This design was run with a modified .lib file in place of the original IHP SG13G2 PDK's. Gate delays, capacitances and power were changed (see the excerpt below), so these are not the results of the original IHP SG13G2. The PDK's .lef, .gds and wire RC files are unchanged.

<file path="src/rtl/mips_pipe_pkg.sv">
// Shared opcodes, instruction classes and pipeline-register layouts for mips_pipe_core.
package mips_pipe_pkg;

    localparam logic [5:0] OP_ADD   = 6'h00;
    localparam logic [5:0] OP_SUB   = 6'h01;
    localparam logic [5:0] OP_AND   = 6'h02;
    localparam logic [5:0] OP_OR    = 6'h03;
    localparam logic [5:0] OP_SLT   = 6'h04;
    localparam logic [5:0] OP_MUL   = 6'h05;
    localparam logic [5:0] OP_LW    = 6'h08;
    localparam logic [5:0] OP_SW    = 6'h09;
    localparam logic [5:0] OP_ADDI  = 6'h0a;
    localparam logic [5:0] OP_SUBI  = 6'h0b;
    localparam logic [5:0] OP_SLTI  = 6'h0c;
    localparam logic [5:0] OP_BNEQZ = 6'h0d;
    localparam logic [5:0] OP_BEQZ  = 6'h0e;
    localparam logic [5:0] OP_HLT   = 6'h3f;

    typedef enum logic [2:0] {RR_ALU, RM_ALU, LOAD, STORE, BRANCH, HALT, NOP} instr_class_t;
    typedef enum logic [1:0] {FWD_NONE, FWD_MEM, FWD_WB} fwd_sel_t;

    // Register indices are held zero-extended to 5 bits regardless of NREG.
    typedef struct packed {
        logic        valid;
        logic [31:0] ir;
    } if_id_t;

    typedef struct packed {
        logic         valid;
        logic [5:0]   op;
        instr_class_t cls;
        logic [4:0]   rs;
        logic [4:0]   rt;
        logic [4:0]   dest;
        logic         wr;
    } id_ex_t;

    typedef struct packed {
        logic         valid;
        instr_class_t cls;
        logic [4:0]   dest;
        logic         wr;
    } ex_mem_t;

    typedef struct packed {
        logic         valid;
        instr_class_t cls;
        logic [4:0]   dest;
        logic         wr;
    } mem_wb_t;

    function automatic instr_class_t op_class(input logic [5:0] op);
        case (op)
            OP_ADD, OP_SUB, OP_AND, OP_OR, OP_SLT, OP_MUL: return RR_ALU;
            OP_ADDI, OP_SUBI, OP_SLTI:                     return RM_ALU;
            OP_LW:                                         return LOAD;
            OP_SW:                                         return STORE;
            OP_BNEQZ, OP_BEQZ:                             return BRANCH;
            OP_HLT:                                        return HALT;
            default:                                       return NOP;
        endcase
    endfunction

endpackage

</file>
<file path="src/rtl/mips_pipe_hazard.sv">
// Stall / squash / forwarding-select logic for mips_pipe_core.
// Forwarding is built only when MIPS_PIPE_FWD_EN is defined; otherwise ID interlocks on EX/MEM writers.
import mips_pipe_pkg::*;

module mips_pipe_hazard (
    input  logic         id_valid,
    input  instr_class_t id_cls,
    input  logic [4:0]   id_rs,
    input  logic [4:0]   id_rt,
    input  id_ex_t       ex,
    input  ex_mem_t      mem,
    input  mem_wb_t      wb,
    input  logic         branch_taken,
    output logic         stall,
    output logic         squash,
    output fwd_sel_t     fwd_a,
    output fwd_sel_t     fwd_b
);

    logic use_a, use_b, load_use, raw;
    logic unused_ctrl;

    // Some control fields only matter in one build flavour.
    assign unused_ctrl = ^{ex, mem, wb};

    always_comb begin
        use_a    = id_valid && (id_cls inside {RR_ALU, RM_ALU, LOAD, STORE, BRANCH}) && id_rs != 5'd0;
        use_b    = id_valid && (id_cls inside {RR_ALU, STORE}) && id_rt != 5'd0;
        load_use = ex.valid && ex.cls == LOAD && ex.wr &&
                   ((use_a && ex.dest == id_rs) || (use_b && ex.dest == id_rt));
`ifdef MIPS_PIPE_FWD_EN
        raw   = load_use;
        fwd_a = FWD_NONE;
        fwd_b = FWD_NONE;
        // EX/MEM holds only an address for loads, so it never sources a load result.
        if (mem.valid && mem.wr && mem.cls != LOAD && mem.dest == ex.rs) fwd_a = FWD_MEM;
        else if (wb.valid && wb.wr && wb.dest == ex.rs)                   fwd_a = FWD_WB;
        if (mem.valid && mem.wr && mem.cls != LOAD && mem.dest == ex.rt) fwd_b = FWD_MEM;
        else if (wb.valid && wb.wr && wb.dest == ex.rt)                   fwd_b = FWD_WB;
`else
        raw   = load_use ||
                (ex.valid && ex.wr && ((use_a && ex.dest == id_rs) || (use_b && ex.dest == id_rt))) ||
                (mem.valid && mem.wr && ((use_a && mem.dest == id_rs) || (use_b && mem.dest == id_rt)));
        fwd_a = FWD_NONE;
        fwd_b = FWD_NONE;
`endif
        squash = branch_taken;
        stall  = raw && !branch_taken;
    end

endmodule

</file>
<file path="src/rtl/mips_pipe_core.sv">
// Single-clock 5-stage MIPS32-subset pipeline with external instruction/data memories.
// Operand forwarding is enabled by defining MIPS_PIPE_FWD_EN.
import mips_pipe_pkg::*;

module mips_pipe_core #(
    parameter int XLEN    = 32,
    parameter int NREG    = 32,
    parameter int IADDR_W = 10,
    parameter int DADDR_W = 10,
    localparam int RW     = $clog2(NREG)
) (
    input  logic               clk,
    input  logic               rst,
    output logic [IADDR_W-1:0] imem_addr,
    input  logic [31:0]        imem_rdata,
    output logic [DADDR_W-1:0] dmem_addr,
    output logic [XLEN-1:0]    dmem_wdata,
    output logic               dmem_we,
    input  logic [XLEN-1:0]    dmem_rdata,
    output logic               halted,
    output logic               retire_valid,
    input  logic [RW-1:0]      dbg_raddr,
    output logic [XLEN-1:0]    dbg_rdata
);

    logic [IADDR_W-1:0] pc, if_npc, ex_npc, br_target;
    if_id_t             if_id;
    id_ex_t             id_ex, id_ctrl;
    ex_mem_t            ex_mem;
    mem_wb_t            mem_wb;
    logic [XLEN-1:0]    ex_a, ex_b, ex_imm, mem_alu, mem_b, wb_data;
    logic [XLEN-1:0]    regs [NREG];
    logic               halted_q, halt_pending;

    logic [5:0]         id_op;
    instr_class_t       id_cls;
    logic [4:0]         id_rd;
    logic [XLEN-1:0]    id_a, id_b, id_imm, op_a, op_b, alu, mem_result;
    logic               wb_we, fetch_stop, branch_taken, stall, squash;
    fwd_sel_t           fwd_a, fwd_b;

    // ---------------- ID: decode and register read with WB write-through
    always_comb begin
        id_op          = if_id.ir[31:26];
        id_cls         = op_class(id_op);
        id_rd          = 5'(if_id.ir[11 +: RW]);
        id_ctrl        = '0;
        id_ctrl.valid  = if_id.valid;
        id_ctrl.op     = id_op;
        id_ctrl.cls    = id_cls;
        id_ctrl.rs     = 5'(if_id.ir[21 +: RW]);
        id_ctrl.rt     = 5'(if_id.ir[16 +: RW]);
        id_ctrl.dest   = (id_cls == RR_ALU) ? id_rd : id_ctrl.rt;
        id_ctrl.wr     = (id_cls inside {RR_ALU, RM_ALU, LOAD}) && id_ctrl.dest != 5'd0;
        id_imm         = XLEN'($signed(if_id.ir[15:0]));
        wb_we          = mem_wb.valid && mem_wb.wr && !halted_q;
        id_a           = regs[id_ctrl.rs[RW-1:0]];
        id_b           = regs[id_ctrl.rt[RW-1:0]];
        if (wb_we && mem_wb.dest == id_ctrl.rs) id_a = wb_data;
        if (wb_we && mem_wb.dest == id_ctrl.rt) id_b = wb_data;
    end

    mips_pipe_hazard u_hazard (
        .id_valid     (if_id.valid),
        .id_cls       (id_cls),
        .id_rs        (id_ctrl.rs),
        .id_rt        (id_ctrl.rt),
        .ex           (id_ex),
        .mem          (ex_mem),
        .wb           (mem_wb),
        .branch_taken (branch_taken),
        .stall        (stall),
        .squash       (squash),
        .fwd_a        (fwd_a),
        .fwd_b        (fwd_b)
    );

    // ---------------- EX: operand select, ALU, branch resolution
    always_comb begin
        op_a = (fwd_a == FWD_MEM) ? mem_alu : (fwd_a == FWD_WB) ? wb_data : ex_a;
        op_b = (fwd_b == FWD_MEM) ? mem_alu : (fwd_b == FWD_WB) ? wb_data : ex_b;
        alu  = '0;
        case (id_ex.op)
            OP_ADD:                alu = op_a + op_b;
            OP_SUB:                alu = op_a - op_b;
            OP_AND:                alu = op_a & op_b;
            OP_OR:                 alu = op_a | op_b;
            OP_SLT:                alu = XLEN'($signed(op_a) < $signed(op_b));
            OP_MUL:                alu = op_a * op_b;
            OP_ADDI, OP_LW, OP_SW: alu = op_a + ex_imm;
            OP_SUBI:               alu = op_a - ex_imm;
            OP_SLTI:               alu = XLEN'($signed(op_a) < $signed(ex_imm));
            default:               alu = '0;
        endcase
        branch_taken = id_ex.valid && id_ex.cls == BRANCH &&
                       ((id_ex.op == OP_BEQZ) == (op_a == '0));
        br_target    = ex_npc + ex_imm[IADDR_W-1:0];
    end

    // ---------------- MEM / WB
    assign dmem_addr    = mem_alu[DADDR_W-1:0];
    assign dmem_wdata   = mem_b;
    assign dmem_we      = ex_mem.valid && ex_mem.cls == STORE && !halted_q;
    assign mem_result   = (ex_mem.cls == LOAD) ? dmem_rdata : mem_alu;
    assign halted       = halted_q || (mem_wb.valid && mem_wb.cls == HALT);
    assign retire_valid = mem_wb.valid && !halted_q;
    assign imem_addr    = pc;
    assign dbg_rdata    = regs[dbg_raddr];
    assign fetch_stop   = halt_pending || (if_id.valid && id_cls == HALT);

    always_ff @(posedge clk or posedge rst) begin
        if (rst) begin
            pc           <= '0;
            if_id        <= '0;
            if_npc       <= '0;
            id_ex        <= '0;
            ex_a         <= '0;
            ex_b         <= '0;
            ex_imm       <= '0;
            ex_npc       <= '0;
            ex_mem       <= '0;
            mem_alu      <= '0;
            mem_b        <= '0;
            mem_wb       <= '0;
            wb_data      <= '0;
            halted_q     <= 1'b0;
            halt_pending <= 1'b0;
        end else if (!halted_q) begin
            halted_q <= halted;
            // A taken branch outranks both the load-use hold and an ID-stage HLT.
            if (squash) begin
                pc          <= br_target;
                if_id.valid <= 1'b0;
            end else if (stall) begin
                pc <= pc;
            end else if (fetch_stop) begin
                if_id.valid <= 1'b0;
            end else begin
                pc     <= pc + 1'b1;
                if_id  <= '{valid: 1'b1, ir: imem_rdata};
                if_npc <= pc + 1'b1;
            end
            if (if_id.valid && id_cls == HALT && !squash) halt_pending <= 1'b1;

            if (squash || stall) begin
                id_ex <= '0;
            end else begin
                id_ex  <= id_ctrl;
                ex_a   <= id_a;
                ex_b   <= id_b;
                ex_imm <= id_imm;
                ex_npc <= if_npc;
            end

            ex_mem  <= '{valid: id_ex.valid, cls: id_ex.cls, dest: id_ex.dest, wr: id_ex.wr};
            mem_alu <= alu;
            mem_b   <= op_b;
            mem_wb  <= '{valid: ex_mem.valid, cls: ex_mem.cls, dest: ex_mem.dest, wr: ex_mem.wr};
            wb_data <= mem_result;
        end
    end

    always_ff @(posedge clk or posedge rst) begin
        if (rst) begin
            for (int i = 0; i < NREG; i++) regs[i] <= '0;
        end else if (wb_we) begin
            regs[mem_wb.dest[RW-1:0]] <= wb_data;
        end
    end

endmodule

</file>
<file path="config.mk">
export PLATFORM = ihp-sg13g2
export DESIGN_NAME = mips_pipe_core
export DESIGN_NICKNAME = d
export VERILOG_FILES = /design/src/rtl/mips_pipe_pkg.sv /design/src/rtl/mips_pipe_hazard.sv /design/src/rtl/mips_pipe_core.sv
export SDC_FILE = /design/constraint.sdc
export NUM_CORES = 2
export LEC_CHECK = 0
export BUFFER_PORTS_ARGS = -buffer_cell sg13g2_buf_2
export CAP_MARGIN = 20
export CELL_PAD_IN_SITES_DETAIL_PLACEMENT = 0
export CELL_PAD_IN_SITES_GLOBAL_PLACEMENT = 2
export CORE_ASPECT_RATIO = 0.75
export CORE_MARGIN = 24
export CORE_UTILIZATION = 35
export DETAILED_ROUTE_END_ITERATION = 8
export LIB_FILES = /design/modified/sg13g2_stdcell_typ_1p20V_25C.lib
export PLACE_DENSITY_LB_ADDON = 0.1
export RECOVER_POWER = 100
export SLEW_MARGIN = 20
export SYNTH_ARGS = -nofsm -noshare
export SYNTH_HDL_FRONTEND = slang
export SYNTH_SLANG_ARGS = --single-unit
</file>
<file path="constraint.sdc">
create_clock -name clk -period 21.3 [get_ports clk]
set_input_delay 6.39 -clock clk [delete_from_list [all_inputs] [get_ports clk]]
set_output_delay 6.39 -clock clk [all_outputs]
set_load 0.02 [all_outputs]
</file>
<file path="ihp-sg13g2_excerpts/config.mk">
# From ihp-sg13g2/config.mk (excerpt)
# The design's config.mk overrides what is set with ?=.
export DONT_USE_CELLS += \
sg13g2_lgcp_1 \
sg13g2_sighold \
sg13g2_slgcp_1 \
sg13g2_dfrbp_2
export IO_PLACER_V ?= Metal2
export IO_PLACER_H ?= Metal3
export CORE_MARGIN ?= 17.5
export PLACE_DENSITY ?= 0.65
export MIN_ROUTING_LAYER    ?= Metal2
export MAX_ROUTING_LAYER    ?= Metal5
</file>
<file path="ihp-sg13g2_excerpts/tech.lef">
# From ihp-sg13g2/lef/sg13g2_tech.lef (excerpt)
LAYER Metal1
  TYPE ROUTING ;
  DIRECTION HORIZONTAL ;
  PITCH 0.42 ;
  WIDTH 0.16 ;
END Metal1
LAYER Metal2
  TYPE ROUTING ;
  DIRECTION VERTICAL ;
  PITCH 0.48 ;
  WIDTH 0.20 ;
END Metal2
LAYER Metal3
  TYPE ROUTING ;
  DIRECTION HORIZONTAL ;
  PITCH 0.42 ;
  WIDTH 0.20 ;
END Metal3
LAYER Metal4
  TYPE ROUTING ;
  DIRECTION VERTICAL ;
  PITCH 0.48 ;
  WIDTH 0.20 ;
END Metal4
LAYER Metal5
  TYPE ROUTING ;
  DIRECTION HORIZONTAL ;
  PITCH 0.42 ;
  WIDTH 0.20 ;
END Metal5
# From ihp-sg13g2/lef/sg13g2_stdcell.lef (excerpt)
SITE CoreSite
  CLASS CORE ;
  SIZE 0.48 BY 3.78 ;
END CoreSite
</file>
<file path="ihp-sg13g2_excerpts/setRC.tcl">
# From ihp-sg13g2/setRC.tcl (excerpt)
# kohm/um and pF/um, for estimates until the routed wires are extracted.
set_layer_rc -layer Metal2 -resistance 2.53519E-03 -capacitance 1.69121E-04
set_layer_rc -layer Metal3 -resistance 1.54329E-03 -capacitance 1.82832E-04
set_layer_rc -layer Metal4 -resistance 6.31424E-04 -capacitance 1.66454E-04
set_layer_rc -layer Metal5 -resistance 6.84051E-04 -capacitance 8.57431E-05
set_wire_rc -signal -resistance 2.07259E-03 -capacitance 1.73072E-04
set_wire_rc -clock -resistance 2.48603E-03 -capacitance 1.44812E-04
</file>
<file path="ihp-sg13g2_excerpts/modified/cells.lib">
/* modified .lib: these are not the original PDK's values */
/* An excerpt, not the whole library; the values are the modified ones that the flow read. Cells:
   for some kinds of gate, the type with the most total area after synthesis. Some cells of the
   worst setup path after synthesis are included. Some of that path's arcs have their delay table,
   with only the index points near the path's slews and loads. Of an arc's conditions, only those
   that set its delay on the path are kept. The other tables are samples, cut to their first index
   points. Everything else is left out. */
/* /design/modified/sg13g2_stdcell_typ_1p20V_25C.lib (modified) */
library (sg13g2_stdcell_typ_1p20V_25C) {
  delay_model : table_lookup;
  capacitive_load_unit (1,pf);
  leakage_power_unit : "1pW";
  time_unit : "1ns";
  voltage_unit : "1V";
  nom_voltage : 1.2;
  power_lut_template (POWER_7x7ds1) {
    variable_1 : input_transition_time;
    variable_2 : total_output_net_capacitance;
  }
  lu_table_template (TIMING_DELAY_7x7ds1) {
    variable_1 : input_net_transition;
    variable_2 : total_output_net_capacitance;
  }
  power_lut_template (passive_POWER_7x1ds1) {
    variable_1 : input_transition_time;
  }
  cell (sg13g2_a21oi_1) {
    area : 9.072;
    cell_leakage_power : 149.965;
    pin (Y) {
      direction : "output";
      function : "!((A1*A2)+B1)";
      timing () {
        related_pin : "A1";
        timing_sense : negative_unate;
        timing_type : combinational;
        cell_rise (TIMING_DELAY_7x7ds1) {
          index_1 ("0.0186, 0.0966");
          index_2 ("0.001, 0.0234");
          values ( \
            "0.0253315, 0.0964996", \
            "0.0392298, 0.114027" \
          );
        }
      }
    }
    pin (A1) {
      direction : "input";
      capacitance : 0.00268239;
    }
    pin (A2) {
      direction : "input";
      capacitance : 0.00271405;
    }
    pin (B1) {
      direction : "input";
      capacitance : 0.00256168;
    }
  }
  cell (sg13g2_and2_1) {
    area : 9.072;
    cell_leakage_power : 147.243;
    pin (X) {
      direction : "output";
      function : "(A*B)";
      timing () {
        related_pin : "A";
        timing_sense : positive_unate;
        timing_type : combinational;
        cell_rise (TIMING_DELAY_7x7ds1) {
          index_1 ("0.0186, 0.0966, 0.174");
          index_2 ("0.001, 0.0234");
          values ( \
            "0.0377896, 0.0769967", \
            "0.0561377, 0.0958996", \
            "0.0681783, 0.108411" \
          );
        }
      }
    }
    pin (A) {
      direction : "input";
      capacitance : 0.00254256;
    }
    pin (B) {
      direction : "input";
      capacitance : 0.00253612;
    }
  }
  cell (sg13g2_buf_1) {
    area : 7.2576;
    cell_leakage_power : 121.349;
    pin (X) {
      direction : "output";
      function : "A";
      timing () {
        related_pin : "A";
        timing_sense : positive_unate;
        timing_type : combinational;
        cell_rise (TIMING_DELAY_7x7ds1) {
          index_1 ("0.0186, 0.0966, 0.174, 0.3294");
          index_2 ("0.0234, 0.039, 0.0648, 0.108");
          values ( \
            "0.0830268, 0.114402, 0.16619, 0.252698", \
            "0.107444, 0.13887, 0.190577, 0.277217", \
            "0.122961, 0.154327, 0.206121, 0.292645", \
            "0.145947, 0.177254, 0.228814, 0.315237" \
          );
        }
      }
      internal_power () {
        related_pin : "A";
        rise_power (POWER_7x7ds1) {
          index_1 ("0.0186, 0.0966, 0.174");
          index_2 ("0.001, 0.0234, 0.039");
          values ( \
            "0.00400009, 0.00428709, 0.00427972", \
            "0.00381013, 0.00404538, 0.00409914", \
            "0.00383673, 0.0040093, 0.00401533" \
          );
        }
      }
    }
    pin (A) {
      direction : "input";
      capacitance : 0.00194652;
    }
  }
  cell (sg13g2_dfrbpq_1) {
    area : 48.9888;
    cell_leakage_power : 505.411;
    pin (Q) {
      direction : "output";
      function : "IQ";
      timing () {
        related_pin : "CLK";
        timing_sense : non_unate;
        timing_type : rising_edge;
        cell_rise (TIMING_DELAY_7x7ds1) {
          index_1 ("0.0186, 0.0966, 0.174");
          index_2 ("0.001, 0.0234, 0.039");
          values ( \
            "0.135991, 0.192754, 0.230439", \
            "0.168678, 0.225941, 0.263727", \
            "0.19101, 0.248168, 0.285944" \
          );
        }
      }
    }
    pin (CLK) {
      direction : "input";
      capacitance : 0.00252041;
      internal_power () {
        rise_power (passive_POWER_7x1ds1) {
          index_1 ("0.0186, 0.0966, 0.174");
          values ( \
            "0.010384, 0.0100209, 0.0100457" \
          );
        }
      }
    }
    pin (D) {
      direction : "input";
      capacitance : 0.00129185;
    }
    pin (RESET_B) {
      direction : "input";
      capacitance : 0.00462886;
    }
    ff (IQ,IQN) {
      clear : "RESET_B'";
      clocked_on : "CLK";
      next_state : "D";
    }
  }
  cell (sg13g2_inv_1) {
    area : 5.4432;
    cell_leakage_power : 92.6147;
    pin (Y) {
      direction : "output";
      function : "!(A)";
      timing () {
        related_pin : "A";
        timing_sense : negative_unate;
        timing_type : combinational;
        cell_rise (TIMING_DELAY_7x7ds1) {
          index_1 ("0.0186, 0.0966");
          index_2 ("0.001, 0.0234");
          values ( \
            "0.0150122, 0.0619747", \
            "0.0290784, 0.0929867" \
          );
        }
      }
    }
    pin (A) {
      direction : "input";
      capacitance : 0.00209324;
    }
  }
  cell (sg13g2_mux2_1) {
    area : 18.144;
    pin (X) {
      direction : "output";
      function : "(!S*A0)+(S*A1)";
      timing () {
        related_pin : "A1";
        timing_sense : positive_unate;
        timing_type : combinational;
        cell_fall (TIMING_DELAY_7x7ds1) {
          index_1 ("0.0186, 0.0966");
          index_2 ("0.001, 0.0234");
          values ( \
            "0.0882641, 0.156309", \
            "0.117094, 0.186038" \
          );
        }
      }
    }
    pin (A0) {
      direction : "input";
      capacitance : 0.00211322;
    }
    pin (A1) {
      direction : "input";
      capacitance : 0.0021923;
    }
    pin (S) {
      direction : "input";
      capacitance : 0.00383824;
    }
  }
  cell (sg13g2_mux4_1) {
    area : 38.1024;
    cell_leakage_power : 734.661;
    pin (X) {
      direction : "output";
      function : "(A0*(!S0*!S1))+(A1*(S0*!S1))+(A2*(!S0*S1))+(A3*(S0*S1))";
      timing () {
        related_pin : "S0";
        timing_sense : negative_unate;
        timing_type : combinational;
        when : "(A2 * !A3 * S1)";
        cell_fall (TIMING_DELAY_7x7ds1) {
          index_1 ("0.0966, 0.174, 0.3294");
          index_2 ("0.001, 0.0234");
          values ( \
            "0.213329, 0.28686", \
            "0.236313, 0.309764", \
            "0.270132, 0.343409" \
          );
        }
      }
      internal_power () {
        related_pin : "S1";
        rise_power (POWER_7x7ds1) {
          index_1 ("0.0186, 0.0966, 0.174");
          index_2 ("0.001, 0.0234");
          values ( \
            "0.00527989, 0.00549233", \
            "0.00548821, 0.00574551", \
            "0.00568129, 0.0058759" \
          );
        }
      }
    }
    pin (A0) {
      direction : "input";
      capacitance : 0.00211462;
    }
    pin (A1) {
      direction : "input";
      capacitance : 0.0020974;
    }
    pin (A2) {
      direction : "input";
      capacitance : 0.0021136;
    }
    pin (A3) {
      direction : "input";
      capacitance : 0.00216054;
    }
    pin (S0) {
      direction : "input";
      capacitance : 0.00626907;
    }
    pin (S1) {
      direction : "input";
      capacitance : 0.00381372;
    }
  }
  cell (sg13g2_nand2_1) {
    area : 7.2576;
    cell_leakage_power : 96.6823;
    pin (Y) {
      direction : "output";
      function : "!(A*B)";
      timing () {
        related_pin : "A";
        timing_sense : negative_unate;
        timing_type : combinational;
        cell_rise (TIMING_DELAY_7x7ds1) {
          index_1 ("0.0186, 0.0966");
          index_2 ("0.001, 0.0234");
          values ( \
            "0.0174929, 0.0668824", \
            "0.0336533, 0.099725" \
          );
        }
      }
    }
    pin (A) {
      direction : "input";
      capacitance : 0.00259734;
    }
    pin (B) {
      direction : "input";
      capacitance : 0.00268031;
    }
  }
  cell (sg13g2_nor2_1) {
    area : 7.2576;
    cell_leakage_power : 121.068;
    pin (Y) {
      direction : "output";
      function : "!(A+B)";
      timing () {
        related_pin : "A";
        timing_sense : negative_unate;
        timing_type : combinational;
        cell_rise (TIMING_DELAY_7x7ds1) {
          index_1 ("0.0186, 0.0966, 0.174");
          index_2 ("0.001, 0.0234, 0.039");
          values ( \
            "0.0268467, 0.110667, 0.168125", \
            "0.0419908, 0.130586, 0.188237", \
            "0.0502195, 0.147965, 0.206353" \
          );
        }
      }
    }
    pin (A) {
      direction : "input";
      capacitance : 0.00246295;
    }
    pin (B) {
      direction : "input";
      capacitance : 0.00236444;
    }
  }
  cell (sg13g2_o21ai_1) {
    area : 9.072;
    cell_leakage_power : 259.612;
    pin (Y) {
      direction : "output";
      function : "!((A1+A2)*B1)";
      timing () {
        related_pin : "A1";
        timing_sense : negative_unate;
        timing_type : combinational;
        cell_rise (TIMING_DELAY_7x7ds1) {
          index_1 ("0.0186, 0.0966");
          index_2 ("0.001, 0.0234, 0.039");
          values ( \
            "0.0380997, 0.127467, 0.188661", \
            "0.0543485, 0.145938, 0.207293" \
          );
        }
      }
    }
    pin (A1) {
      direction : "input";
      capacitance : 0.00256238;
    }
    pin (A2) {
      direction : "input";
      capacitance : 0.00253886;
    }
    pin (B1) {
      direction : "input";
      capacitance : 0.00243932;
    }
  }
  cell (sg13g2_or2_1) {
    area : 9.072;
    cell_leakage_power : 110.299;
    pin (X) {
      direction : "output";
      function : "(A+B)";
      timing () {
        related_pin : "A";
        timing_sense : positive_unate;
        timing_type : combinational;
        cell_rise (TIMING_DELAY_7x7ds1) {
          index_1 ("0.0186, 0.0966");
          index_2 ("0.001, 0.0234");
          values ( \
            "0.0394567, 0.0856387", \
            "0.0654713, 0.11202" \
          );
        }
      }
    }
    pin (A) {
      direction : "input";
      capacitance : 0.00212313;
    }
    pin (B) {
      direction : "input";
      capacitance : 0.00197552;
    }
  }
  cell (sg13g2_xnor2_1) {
    area : 14.5152;
    cell_leakage_power : 358.371;
    pin (Y) {
      direction : "output";
      function : "!(A^B)";
      timing () {
        related_pin : "A";
        timing_sense : non_unate;
        timing_type : combinational;
        cell_rise (TIMING_DELAY_7x7ds1) {
          index_1 ("0.0186, 0.0966");
          index_2 ("0.001, 0.0234, 0.039");
          values ( \
            "0.0299179, 0.102528, 0.151991", \
            "0.0450658, 0.120221, 0.169883" \
          );
        }
      }
    }
    pin (A) {
      direction : "input";
      capacitance : 0.00382282;
    }
    pin (B) {
      direction : "input";
      capacitance : 0.00346005;
    }
  }
}
</file>
(results with the modified .lib)
## The excerpt's cells in the synthesized netlist

Cells by type:

| library cell | count | area (µm²) |
|---|---|---|
| dfrbpq_1 | 1301 | 63734.4 |
| mux4_1 | 786 | 29948.5 |
| mux2_1 | 1353 | 24548.8 |
| buf_1 | 2087 | 15146.6 |
| xnor2_1 | 864 | 12541.1 |
| nand2_1 | 1041 | 7555.2 |
| o21ai_1 | 729 | 6613.5 |
| a21oi_1 | 467 | 4236.6 |
| nor2_1 | 413 | 2997.4 |
| and2_1 | 171 | 1551.3 |
| or2_1 | 114 | 1034.2 |
| inv_1 | 180 | 979.8 |
| other types (30) | 1784 | 22342.2 |
| total | 11290 | 193229.6 |

## Cell delays on the worst setup path before layout

Ideal clock, no wire load.

| launch | value |
|---|---|
| path type | input to output |
| input arrival | 6.3900 ns |

Arcs:

| library cell | pins | edges | slew at the input (ns) | fanout | load (pF) | cell delay (ns) | output arrival (ns) |
|---|---|---|---|---|---|---|---|
| buf_1 | A -> X | rise -> rise | 0.0000 | 8 | 0.0378 | 0.1061 | 6.4961 |
| buf_1 | A -> X | rise -> rise | 0.1163 | 10 | 0.0692 | 0.2034 | 6.6995 |
| buf_1 | A -> X | rise -> rise | 0.2078 | 9 | 0.0380 | 0.1574 | 6.8569 |
| buf_1 | A -> X | rise -> rise | 0.1178 | 10 | 0.0747 | 0.2147 | 7.0716 |
| mux4_1 | S0 -> X | rise -> fall | 0.2238 | 1 | 0.0022 | 0.2510 | 7.3226 |
| mux2_1 | A1 -> X | fall -> fall | 0.0356 | 1 | 0.0200 | 0.1524 | 7.4750 |

| end of the path | value |
|---|---|
| data arrival time | 7.4750 ns |
| required time | 14.9100 ns |
| setup slack | 7.4350 ns |

(results with the modified .lib)
==> impl_metrics.yaml <==
routing:
  highest_layer: "Metal5"
  ant_nets: 0
  metal3_length_microns: 308300
  drt-metal2-wl_microns: 255100
  wire_per_inst_microns: 53.76
  wl_microns: 572200
  drc_errors: 0
  dr_wl_metal4_microns: 8078
  drt_first_pass_iters: 5
  viasPerCell: 7.402
  vias: 78780
  dr.first_iter.drc_count: 4305
min_path:
  holdPathEnd: "if_npc[6]"
  hold_class: "flop to flop"
  min-delay-start: "if_npc[6]"
  min_path_cells: 2
clocking:
  postCtsSetupBuffers: 0
  clk_latency_ns: 0.30
  path_clk_slew_ns: 0.02
  cts_buffers: 204
  cts-hold-fix-buffers: 0
  cts_htree_levels: 5
  clock_sinks: 1301
  cts_tree: "done"
  post_cts_resized: 0
  root_buffer: "buf_16"
  cts_buffer_depth: 4
finish:
  layout.nets: 10710
  final_cell_mix: "buf_1 (1518), mux2_1 (1354), dfrbpq_1 (1301), nand2_1 (1042), xnor2_1 (864)"
  syn_to_final_growth_pct: 0.2638
  final_common_cell: "buf_1"
  fill_cells: 34230
  post_route_cells_drive_above_1_share_pct: 2.527
die:
  die_area_sq_mm: 0.6265
  die_h_microns: 691.5
  die_w_microns: 906.0
  tap_cells: 0
  start_util_pct: 35.27
  core_area_sq_mm: 0.5480
  rows: 169
  ios: 158
critical_path:
  startpoint_type: "primary input"
  crit_path_top_delay_cell: "mux4_1"
  critPathKind: "primary input to primary output"
  arrival_ns: 8.66
  required_ns: 14.91
  cpPeakStageDelay_ns: 0.27
  path_common_cell: "buf_1"
  cp.depth: 12
  end_kind: "primary output"
  critical_path_buf_inv_count: 9
  rr_endpoint: "mem_alu[31]"
  cp_cell_sequence: "buf_1 > buf_1 > buf_1 > buf_1 > buf_1 > buf_1 > buf_1 > buf_1 > mux4_1 > mux4_1 > mux2_1 > buf_1"
  reg2reg_setup_slack_ns: 17.10
  cpLargestDelayFamily: "buffers and inverters"
  worstReg2RegStart: "ex_a[0]"
  worstPathMaxFanout: 8
  rr_worst_depth: 33
global_route:
  grtUsageTotal_pct: 11.32
  grt_max_degree: 9
  grt_pass1_vias: 83290
  grt_pass1_wl_microns: 784700
  antenna_found_initial: 7
  grt-ovfl-total: 0
synthesis:
  synthFlopType: "dfrbpq_1"
  ys_ff_latch: 1301
  synth_cell_types: 42
  syn_area_sq_mm: 0.1932
  yosys-top-cells-area: "dfrbpq_1 (33%), mux4_1 (15%), mux2_1 (13%)"
  ys_warn_count: 1
  synth_area_leader_cell: "dfrbpq_1"
  synth_area_per_cell_sq_um: 17.12
  synth_cells: 11290
  synth_nets: 11360
  yosysSeqAreaShare_pct: 32.98
  synth_top_area_share_pct: 32.98
power_and_ir_drop:
  p_clk_share_pct: 15.8
  pwr_density_cell_mw_per_mm2: 59.13
  power_frac_comb_pct: 45.6
  switchingPower_uw: 4422
  ir_drop_uv: 7483
  intPower_uw: 7012
  leakage_uw: 23.15
  seqPwrFrac_pct: 38.6
  p_sw_share_pct: 38.59
placed_design:
  routabilityCongestion: 0.4886
  io_buffers: 157
  dpl.hpwl_microns: 457800
  place_ws_ns: 6.260
sta:
  clock_skew_ns: 0.02288
  max_slew_margin_pct: 70.99
  tns_ns: 0
  finalCritPeriodShare_pct: 70.67
  drv_fanout: 1
  report.final.slew_viol_count: 0
  finalHoldViolations: 0
  finalCriticalPeriod_ns: 15.05
  final.setup.worst_slack_ns: 6.247
  finalSetupViolCount: 0
  rsz0062_at_grt: "false"
  max_freq_ghz: 0.06643
  tightest_slew_ns: 0.7275
status:
  status: "finished with violations"
  violations: "max-fanout violations"
job:
  maxCapViolCount: 0
[through the flow]
| step | instances | instance area, sq um | utilization [%] | hold slack (ns) | power [uW] |
|---|---|---|---|---|---|
| 2_1_floorplan | 11290 | 193200 | - | 0.2046 | 8048 |
| 3_3_place_gp | 10430 | 184300 | 33.64 | 0.2110 | 9654 |
| 3_5_place_dp | 10430 | 184300 | 33.64 | 0.2138 | 9676 |
| 4_1_cts | 10640 | 194000 | 35.40 | 0.2184 | 11480 |
| 5_1_grt | 10640 | 193700 | 35.36 | 0.2270 | 12140 |
| 6_report | 10640 | 193700 | 35.36 | 0.2163 | 11460 |
[power by group through the flow]
stage / combinational (uW) / clock (uW) / sequential (uW)
final: 5230 / 1810 / 4420
after global routing: 5770 / 1890 / 4480
after CTS: 5270 / 1790 / 4410
after detailed placement: 5250 / 0 / 4430
after global placement: 5210 / 0 / 4440
after floorplan: 3880 / 0 / 4170
[final cells by class]
type / count / area (sq um) / share of cell area [%]
multi-input cells: 7399 / 108100 / 55.77
flip-flops and latches: 1301 / 63730 / 32.90
repair buffers: 1546 / 11270 / 5.817
clock buffers: 213 / 9662 / 4.987
inverters: 183 / 1002 / 0.5169
clock inverters: 1 / 10.89 / 0.005619
diodes: 1 / 5.443 / 0.002809
[metal layers]
layer	vias to the layer above	track usage, %
Metal2	38810	22.44
Metal5	-	0.03942
Metal3	1175	22.52
Metal4	35	0.1246
Metal1	38760	-
[worst min-delay path: stages, from the launching register on]
cell      delay (ns)
dfrbpq_1        0.15
nand2_1         0.02
o21ai_1         0.02
[cell usage after synthesis (all sizes together) (157+ instances only)]
cell,n
dfrbpq,1301
o21ai,729
inv,183
a22oi,201
nor2,413
xnor2,864
mux2,1355
nand2,1053
xor2,285
and2,171
nor2b,157
a21oi,471
a221oi,161
buf,2406
mux4,786
nand2b,181
[registers in the layout, summed over array words and instances, names as in the netlist]
name,flops
regs,1024
dmem_wdata,32
ex_a,32
ex_b,32
mem_alu,32
wb_data,32
id_ctrl,17
ex_imm,16
id_ex,16
id_imm,16
ex_mem,10
ex_npc,10
if_npc,10
imem_addr,10
mem_wb,10
halt_pending,1
halted_q,1
[kinds of logic (layout without fill, tap and decap cells)]
logic type / count (synthesis) / count (layout) / share of synthesized area [%]
flops: 1301 / 1301 / 32.98
xor+xnor: 1149 / 1149 / 8.631
compound gates: 1684 / 1684 / 8.785
mux: 2141 / 2141 / 28.22
simple gates: 2425 / 2425 / 10.29
other cells: 0 / 1 / 0
buf+inv: 2590 / 1943 / 11.08
[worst max-delay path by stage]
| stage | startpoint | end | slack (ns) |
|---|---|---|---|
| 2_1_floorplan | rst | dmem_wdata[0] | 0.55 |
| 6_report | dbg_raddr[0] | dbg_rdata[8] | 6.25 |
| 4_1_cts | dbg_raddr[0] | dbg_rdata[8] | 6.26 |
| 5_1_grt | dbg_raddr[0] | dbg_rdata[8] | 6.04 |
| 3_5_place_dp | dbg_raddr[0] | dbg_rdata[8] | 6.26 |
| 3_3_place_gp | dbg_raddr[0] | dbg_rdata[8] | 6.37 |
(Power assumes the default switching activity.)
